$ cat src/rtl/i2s_pkg.sv
`default_nettype none
// ============================================================================
// Module   : i2s_pkg
// Brief    : Shared constants for the I2S capture path (widths, channels, FSM).
// Revision : 1.0  initial release
// ============================================================================
package i2s_pkg;

  localparam int c_DEFAULT_BITSIZE     = 16;
  localparam int c_DEFAULT_SYNC_STAGES = 2;

  localparam logic c_LEFT  = 1'b0;
  localparam logic c_RIGHT = 1'b1;

  localparam logic [0:0] c_ST_SYNC = 1'b0;
  localparam logic [0:0] c_ST_RUN  = 1'b1;

  typedef enum logic [0:0] {
    ST_SYNC = c_ST_SYNC,
    ST_RUN  = c_ST_RUN
  } state_t;

endpackage
`default_nettype wire

$ cat src/rtl/i2s_capture_if.sv
`default_nettype none
// ============================================================================
// Module   : i2s_capture_if
// Brief    : I2S serial inputs plus stereo-pair valid/ready output bundle.
// Revision : 1.0  initial release
// ============================================================================
interface i2s_capture_if
  import i2s_pkg::*;
#(
  parameter int BITSIZE = c_DEFAULT_BITSIZE
) ();

  logic               bclk;
  logic               lrclk;
  logic               sdata;
  logic [BITSIZE-1:0] left_chan;
  logic [BITSIZE-1:0] right_chan;
  logic               out_valid;
  logic               out_ready;
  logic               overrun;
  logic               short_word;
  logic               synced;

  modport slave (
    input  bclk, lrclk, sdata, out_ready,
    output left_chan, right_chan, out_valid, overrun, short_word, synced
  );

  modport master (
    output bclk, lrclk, sdata, out_ready,
    input  left_chan, right_chan, out_valid, overrun, short_word, synced
  );

endinterface
`default_nettype wire

$ cat src/rtl/i2s_sync_edge.sv
`default_nettype none
// ============================================================================
// Module   : i2s_sync_edge
// Brief    : Equal-depth synchroniser for an edge input and data bits, with
//            a one-clk rising-edge strobe on the edge input.
// Revision : 1.0  initial release
// ============================================================================
module i2s_sync_edge
  import i2s_pkg::*;
#(
  parameter int DATA_W = 2,
  parameter int STAGES = c_DEFAULT_SYNC_STAGES
) (
  input  logic              clk,
  input  logic              rst,
  input  logic              i_edge,
  input  logic [DATA_W-1:0] i_data,
  output logic              o_rise,
  output logic [DATA_W-1:0] o_data
);

  logic [DATA_W:0] r_chain [STAGES];
  logic [DATA_W:0] w_last;
  logic            r_prev;

  // Edge and data share one chain so the data seen at a strobe is aligned.
  always_ff @(posedge clk) begin
    r_chain[0] <= {i_data, i_edge};
    for (int i = 1; i < STAGES; i++) begin
      r_chain[i] <= r_chain[i-1];
    end
  end

  assign w_last = r_chain[STAGES-1];

  // Reset to 1 so a high bclk at reset release is not taken as a rise.
  always_ff @(posedge clk) begin
    if (rst) begin
      r_prev <= 1'b1;
    end else begin
      r_prev <= w_last[0];
    end
  end

  assign o_rise = w_last[0] & ~r_prev;
  assign o_data = w_last[DATA_W:1];

endmodule
`default_nettype wire

$ cat src/rtl/i2s_capture.sv
`default_nettype none
// ============================================================================
// Module   : i2s_capture
// Brief    : I2S receiver: bit deserialiser, frame alignment and stereo-pair
//            valid/ready holding register with overrun/short-word status.
// Revision : 1.0  initial release
// ============================================================================
module i2s_capture
  import i2s_pkg::*;
#(
  parameter int BITSIZE     = c_DEFAULT_BITSIZE,
  parameter int SYNC_STAGES = c_DEFAULT_SYNC_STAGES
) (
  input  logic          clk,
  input  logic          rst,
  i2s_capture_if.slave  bus
);

  localparam int c_CW = $clog2(BITSIZE + 1);
  localparam int c_IW = (BITSIZE > 1) ? $clog2(BITSIZE) : 1;
  localparam logic [c_CW-1:0]    c_FULL = c_CW'(BITSIZE);
  localparam logic [BITSIZE-1:0] c_MSB  = BITSIZE'(1) << (BITSIZE - 1);

  logic               w_rise;
  logic [1:0]         w_data;
  logic               w_lr;
  logic               w_bit;
  logic               r_lr_d;
  logic               r_ch_prev;
  logic [BITSIZE-1:0] r_shift;
  logic [c_CW-1:0]    r_count;
  logic [c_IW-1:0]    w_idx;
  logic               w_full;
  logic               w_boundary;
  logic               w_commit;
  logic               w_pair;
  logic [BITSIZE-1:0] r_stage;
  logic               r_stage_ok;
  logic [BITSIZE-1:0] r_left_out;
  logic [BITSIZE-1:0] r_right_out;
  logic               r_valid;
  logic               r_overrun;
  logic               r_short;
  state_t             r_state;
  state_t             w_next;

  i2s_sync_edge #(
    .DATA_W (2),
    .STAGES (SYNC_STAGES)
  ) u_sync (
    .clk    (clk),
    .rst    (rst),
    .i_edge (bus.bclk),
    .i_data ({bus.sdata, bus.lrclk}),
    .o_rise (w_rise),
    .o_data (w_data)
  );

  assign w_lr  = w_data[0];
  assign w_bit = w_data[1];

  // I2S one-bit delay: a bit belongs to the channel selected one bclk earlier.
  assign w_boundary = w_rise && (r_lr_d != r_ch_prev);
  assign w_commit   = w_boundary && (r_state == ST_RUN);
  assign w_pair     = w_commit && (r_ch_prev == c_RIGHT) && r_stage_ok;
  assign w_full     = (r_count == c_FULL);
  assign w_idx      = c_IW'(BITSIZE - 1 - int'(r_count));

  always_ff @(posedge clk) begin
    if (rst) begin
      r_state <= ST_SYNC;
    end else begin
      r_state <= w_next;
    end
  end

  always_comb begin
    w_next = r_state;
    if ((r_state == ST_SYNC) && w_boundary && (r_lr_d == c_LEFT)) begin
      w_next = ST_RUN;
    end
  end

  // Words are built left-justified, so short words need no realignment.
  always_ff @(posedge clk) begin
    if (rst) begin
      r_lr_d     <= c_LEFT;
      r_ch_prev  <= c_LEFT;
      r_shift    <= '0;
      r_count    <= '0;
      r_stage    <= '0;
      r_stage_ok <= 1'b0;
    end else if (w_rise) begin
      r_lr_d    <= w_lr;
      r_ch_prev <= r_lr_d;
      if (w_boundary) begin
        r_shift <= w_bit ? c_MSB : '0;
        r_count <= c_CW'(1);
      end else if (!w_full) begin
        r_shift[w_idx] <= w_bit;
        r_count        <= r_count + c_CW'(1);
      end
      if (w_commit) begin
        if (r_ch_prev == c_LEFT) begin
          r_stage    <= r_shift;
          r_stage_ok <= 1'b1;
        end else begin
          r_stage_ok <= 1'b0;
        end
      end
    end
  end

  always_ff @(posedge clk) begin
    if (rst) begin
      r_left_out  <= '0;
      r_right_out <= '0;
      r_valid     <= 1'b0;
      r_overrun   <= 1'b0;
      r_short     <= 1'b0;
    end else begin
      r_short <= w_commit && !w_full;
      if (w_pair && (!r_valid || bus.out_ready)) begin
        r_left_out  <= r_stage;
        r_right_out <= r_shift;
        r_valid     <= 1'b1;
      end else if (w_pair) begin
        r_overrun <= 1'b1;
      end else if (r_valid && bus.out_ready) begin
        r_valid <= 1'b0;
      end
    end
  end

  assign bus.left_chan  = r_left_out;
  assign bus.right_chan = r_right_out;
  assign bus.out_valid  = r_valid;
  assign bus.overrun    = r_overrun;
  assign bus.short_word = r_short;
  assign bus.synced     = (r_state == ST_RUN);

endmodule
`default_nettype wire

$ cat src/flat_wrapper.sv
// flat-port wrapper written by rule: the top's interface ports become plain ports
module i2s_capture_flat import i2s_pkg::*;
#(
  parameter int BITSIZE     = c_DEFAULT_BITSIZE,
  parameter int SYNC_STAGES = c_DEFAULT_SYNC_STAGES
)
  (clk, rst, bus_bclk, bus_lrclk, bus_sdata, bus_out_ready, bus_left_chan, bus_right_chan, bus_out_valid, bus_overrun, bus_short_word, bus_synced);
  i2s_capture_if #(.BITSIZE(BITSIZE)) bus_i ();
  input  logic clk;
  input  logic rst;
  input wire logic [$bits(bus_i.bclk)-1:0] bus_bclk;
  input wire logic [$bits(bus_i.lrclk)-1:0] bus_lrclk;
  input wire logic [$bits(bus_i.sdata)-1:0] bus_sdata;
  input wire logic [$bits(bus_i.out_ready)-1:0] bus_out_ready;
  output wire logic [$bits(bus_i.left_chan)-1:0] bus_left_chan;
  output wire logic [$bits(bus_i.right_chan)-1:0] bus_right_chan;
  output wire logic [$bits(bus_i.out_valid)-1:0] bus_out_valid;
  output wire logic [$bits(bus_i.overrun)-1:0] bus_overrun;
  output wire logic [$bits(bus_i.short_word)-1:0] bus_short_word;
  output wire logic [$bits(bus_i.synced)-1:0] bus_synced;
  assign bus_i.bclk = bus_bclk;
  assign bus_i.lrclk = bus_lrclk;
  assign bus_i.sdata = bus_sdata;
  assign bus_i.out_ready = bus_out_ready;
  assign bus_left_chan = bus_i.left_chan;
  assign bus_right_chan = bus_i.right_chan;
  assign bus_out_valid = bus_i.out_valid;
  assign bus_overrun = bus_i.overrun;
  assign bus_short_word = bus_i.short_word;
  assign bus_synced = bus_i.synced;
  i2s_capture #(.BITSIZE(BITSIZE), .SYNC_STAGES(SYNC_STAGES)) u_core (.clk(clk), .rst(rst), .bus(bus_i));
endmodule
$ cat config.mk
export PLATFORM = ihp-sg13g2
export DESIGN_NAME = i2s_capture_flat
export DESIGN_NICKNAME = d
export VERILOG_FILES = /design/src/rtl/i2s_pkg.sv /design/src/rtl/i2s_capture_if.sv /design/src/rtl/i2s_sync_edge.sv /design/src/rtl/i2s_capture.sv /design/src/flat_wrapper.sv
export SDC_FILE = /design/constraint.sdc
export NUM_CORES = 1
export LEC_CHECK = 0
export BUFFER_PORTS_ARGS = -buffer_cell sg13g2_buf_2
export CAP_MARGIN = 20
export CORE_MARGIN = 20
export CORE_UTILIZATION = 55
export CTS_BUF_LIST = sg13g2_buf_2
export DETAILED_ROUTE_END_ITERATION = 7
export GPL_ROUTABILITY_DRIVEN = 0
export PLACE_DENSITY = 0.84
export RECOVER_POWER = 25
export SYNTH_ARGS = -nofsm -noshare
export SYNTH_HDL_FRONTEND = slang
export SYNTH_SLANG_ARGS = --single-unit
$ cat constraint.sdc
create_clock -name clk -period 3.2 [get_ports clk]
set_input_delay 0.8 -clock clk [delete_from_list [all_inputs] [get_ports clk]]
set_output_delay 0.8 -clock clk [all_outputs]
set_load 0.02 [all_outputs]
==> results by group <==
Clock tree
  – Max H-tree Level: 4
  – CTS Root Cell: buf_2
  – TritonCTS Sinks: 83
  – Hold_buf cts: 0
  – CTS tree: done
  – Post-CTS Setup Bufs: 0
  – Post-CTS sizing: 0
  – Worst-path clk slew: 0.07 ns
  – Clk buf depth: 2
  – CTS buffer count: 17
  – Worst skew pair latency: 0.33 ns

Placement
  – Post-DP HPWL: 8560 µm
  – Port bufs: 41
  – Placed cells: 496

GRT
  – First-pass GRT wire length: 17200 µm
  – Pin count of the biggest net entering global routing: 17
  – Antenna violations before repair: 0
  – Global-route usage over all layers: 0.0654
  – Gr ovfl total: 0
  – Vias in the first global route: 2833

Worst setup path
  – Critical path required time: 3.40 ns
  – Worst R2R Path Depth: 6
  – Top cell by count, worst path: buf_2
  – CP cell instances: buf_2, nor2b_1, nor4_2, buf_2, buf_1, nand2_2, a21oi_2
  – Slowest cell on crit path: nor4_2
  – Critical path peak fanout: 8
  – Critical path type: input pin to register
  – WP buf/inv: 3
  – Max stage delay on crit path: 0.33 ns
  – Crit path DAT: 1.89 ns
  – Cell family with most CP delay: buffers and inverters
  – Critical Path Sink Type: register
  – Worst path depth: 7
  – Setup crit start kind: input pin

Synthesis
  – Seq cells post-synth: 83
  – Gate Count Post-Synth: 366
  – Synth top area share: 0.592
  – Yosys warning count: 1
  – Post-synth top area cell: dfrbpq_1
  – Most area-consuming cells after synthesis: dfrbpq_1, nand2_1, a21oi_2, nand2_2, a21oi_1
  – Sequential share of the synthesized area: 0.592
  – Mapped Area: 6870 µm²
  – Synth unique cells: 29
  – Mapped Avg Cell Area: 18.8 µm²

Floorplanning
  – Core area: 11800 µm²
  – Die Height: 152 µm
  – IO Pins: 42
  – Row count: 28
  – Starting density of the core: 0.583
  – # Taps: 0
  – Die area: 23000 µm²
  – Die W: 152 µm

Power and ir drop
  – Power Dens Cells: 221 nW/µm²
  – Leakage: 264 nW
  – Worst vdd ir: 0.00314 V

Route
  – Via count: 2711
  – Drt first pass iters: 4
  – Via density: 5.15
  – Final ANT Viol Nets: 0
  – Final WL: 10900 µm
  – Routed len/inst: 20.7 µm
  – DRT iter0 DRCs: 124
  – Residual DRC: 0

Min path
  – Worst Hold Depth: 0
  – Hold Crit Class: register to register

Status
  – Status: complete, but fails checks
  – Failing checks: fanout limit

Timing
  – Setup Viol. Count Final: 0
  – Max Slew Vio Count: 0
  – RSZ-0062 raised after global routing: false
  – Worst-Margin Slew: 0.412 ns
  – Fin Setup TNS: 0 ns
  – Final worst path period share: 0.526
  – Tmin final: 1.68 ns
  – Max Clk Rate: 594 MHz
  – Final Skew: 0.0130 ns
  – Slew headroom: 0.836
  – Final Hold Viols: 0
  – Max-fanout violation count: 1

Finish
  – Layout area overhead: 17.0%
  – Post-layout net count: 521
  – Ratio of cells with drive above 1 in the final layout: 0.228
  – Register area: 4070 µm²
  – Post-route non-filler standard cell count: 526
  – Fillers: 587
  – Diodes inserted: 0
  – Area of the multi-input gates: 2510 µm²

Job
  – Max Cap Violations: 0
placed cells by master, fill, tap and decap left out, drive strengths merged, types with 5 or more instances in the layout:
master  netlist  layout
tiehi         1      83
buf          25      90
nor2         12      12
and2         13      13
dfrbpq       83      83
nand2       105     105
a21oi        61      61
mux2         11      11
nand2b        7       7
inv           6      19
nand4         5       5
nor3         11      11
o21ai         5       5
area by class of cell:
type	count	share of cell area
flip-flops and latches	83	0.506
multi-input cells	251	0.312
repair buffers	73	0.0752
tie cells	83	0.0749
clock buffers	17	0.0192
clock inverters	13	0.00880
inverters	6	0.00406
cells by family after synthesis:
kind of cell    count (synthesis)  synth area share
compound gates                 66             0.111
flops                          83             0.592
xor+xnor                        4           0.00845
other cells                     1           0.00106
buf+inv                        31            0.0407
simple gates                  170             0.218
mux                            11            0.0290
stage by stage:
| stage | hold slack, ns | util | total power (W) | area (µm²) | worst slack [ns] |
|---|---|---|---|---|---|
| 6_report | 0.204 | 0.682 | 0.00178 | 8040 | 1.52 |
| 3_5_place_dp | 0.187 | 0.664 | 0.00146 | 7830 | 1.15 |
| 2_1_floorplan | 0.184 | - | 0.00145 | 7470 | 1.68 |
| 3_3_place_gp | 0.186 | 0.664 | 0.00146 | 7830 | 1.22 |
| 5_1_grt | 0.209 | 0.682 | 0.00183 | 8040 | 1.41 |
| 4_1_cts | 0.207 | 0.683 | 0.00178 | 8050 | 1.51 |
power breakdown:
| group | total, W | internal (W) | switching [W] |
|---|---|---|---|
| combinational | 0.0000395 | 0.00000867 | 0.0000307 |
| clock | 0.000345 | 0.000116 | 0.000229 |
| sequential | 0.00139 | 0.00139 | 0.00000271 |
| total | 0.00178 | 0.00152 | 0.000262 |
worst register-to-register path, stage delays in order, from the launching register on:
cell,delay [ns]
dfrbpq_1,0.22
nand2b_1,0.21
nor4_2,0.42
buf_2,0.23
buf_1,0.25
nand2_2,0.10
a21oi_2,0.06
synth_stat cells, drive strengths merged:
master / n
xnor2: 3
inv: 6
nand4: 5
nor2b: 4
nor4: 3
xor2: 1
or4: 1
a21oi: 61
and4: 2
nand3b: 1
nor3: 11
or2: 2
mux2: 11
o21ai: 5
and2: 13
buf: 25
nand3: 4
nor2: 12
tiehi: 1
nand2b: 7
dfrbpq: 83
nand2: 105
flip-flops by register name (all words and copies together) (netlist names), 5 cells and up:
name	count
u_core.r_stage	16
u_core.r_count	5
u_core.bus.right_chan	16
u_core.bus.left_chan	16
u_core.u_sync.r_chain	6
u_core.r_shift	16
layer usage:
layer	routed length [µm]	up-vias	track usage
Metal5	0	-	0
Metal4	228	0	0.00118
Metal3	4390	38	0.0972
Metal2	6250	1177	0.173
Metal1	-	1496	-
final timing paths:
kind	from	end	slack [ns]
hold reg to reg	u_core.u_sync.r_chain[0][1]	u_core.u_sync.r_chain[0][4]	0.20
setup / recovery	bus_out_ready	u_core.bus.right_chan[13]	1.52
hold / removal	u_core.u_sync.r_chain[0][1]	u_core.u_sync.r_chain[0][4]	0.20
setup reg to reg	u_core.u_sync.r_chain[0][3]	u_core.bus.right_chan[13]	1.58
(Power assumes the default switching activity.)
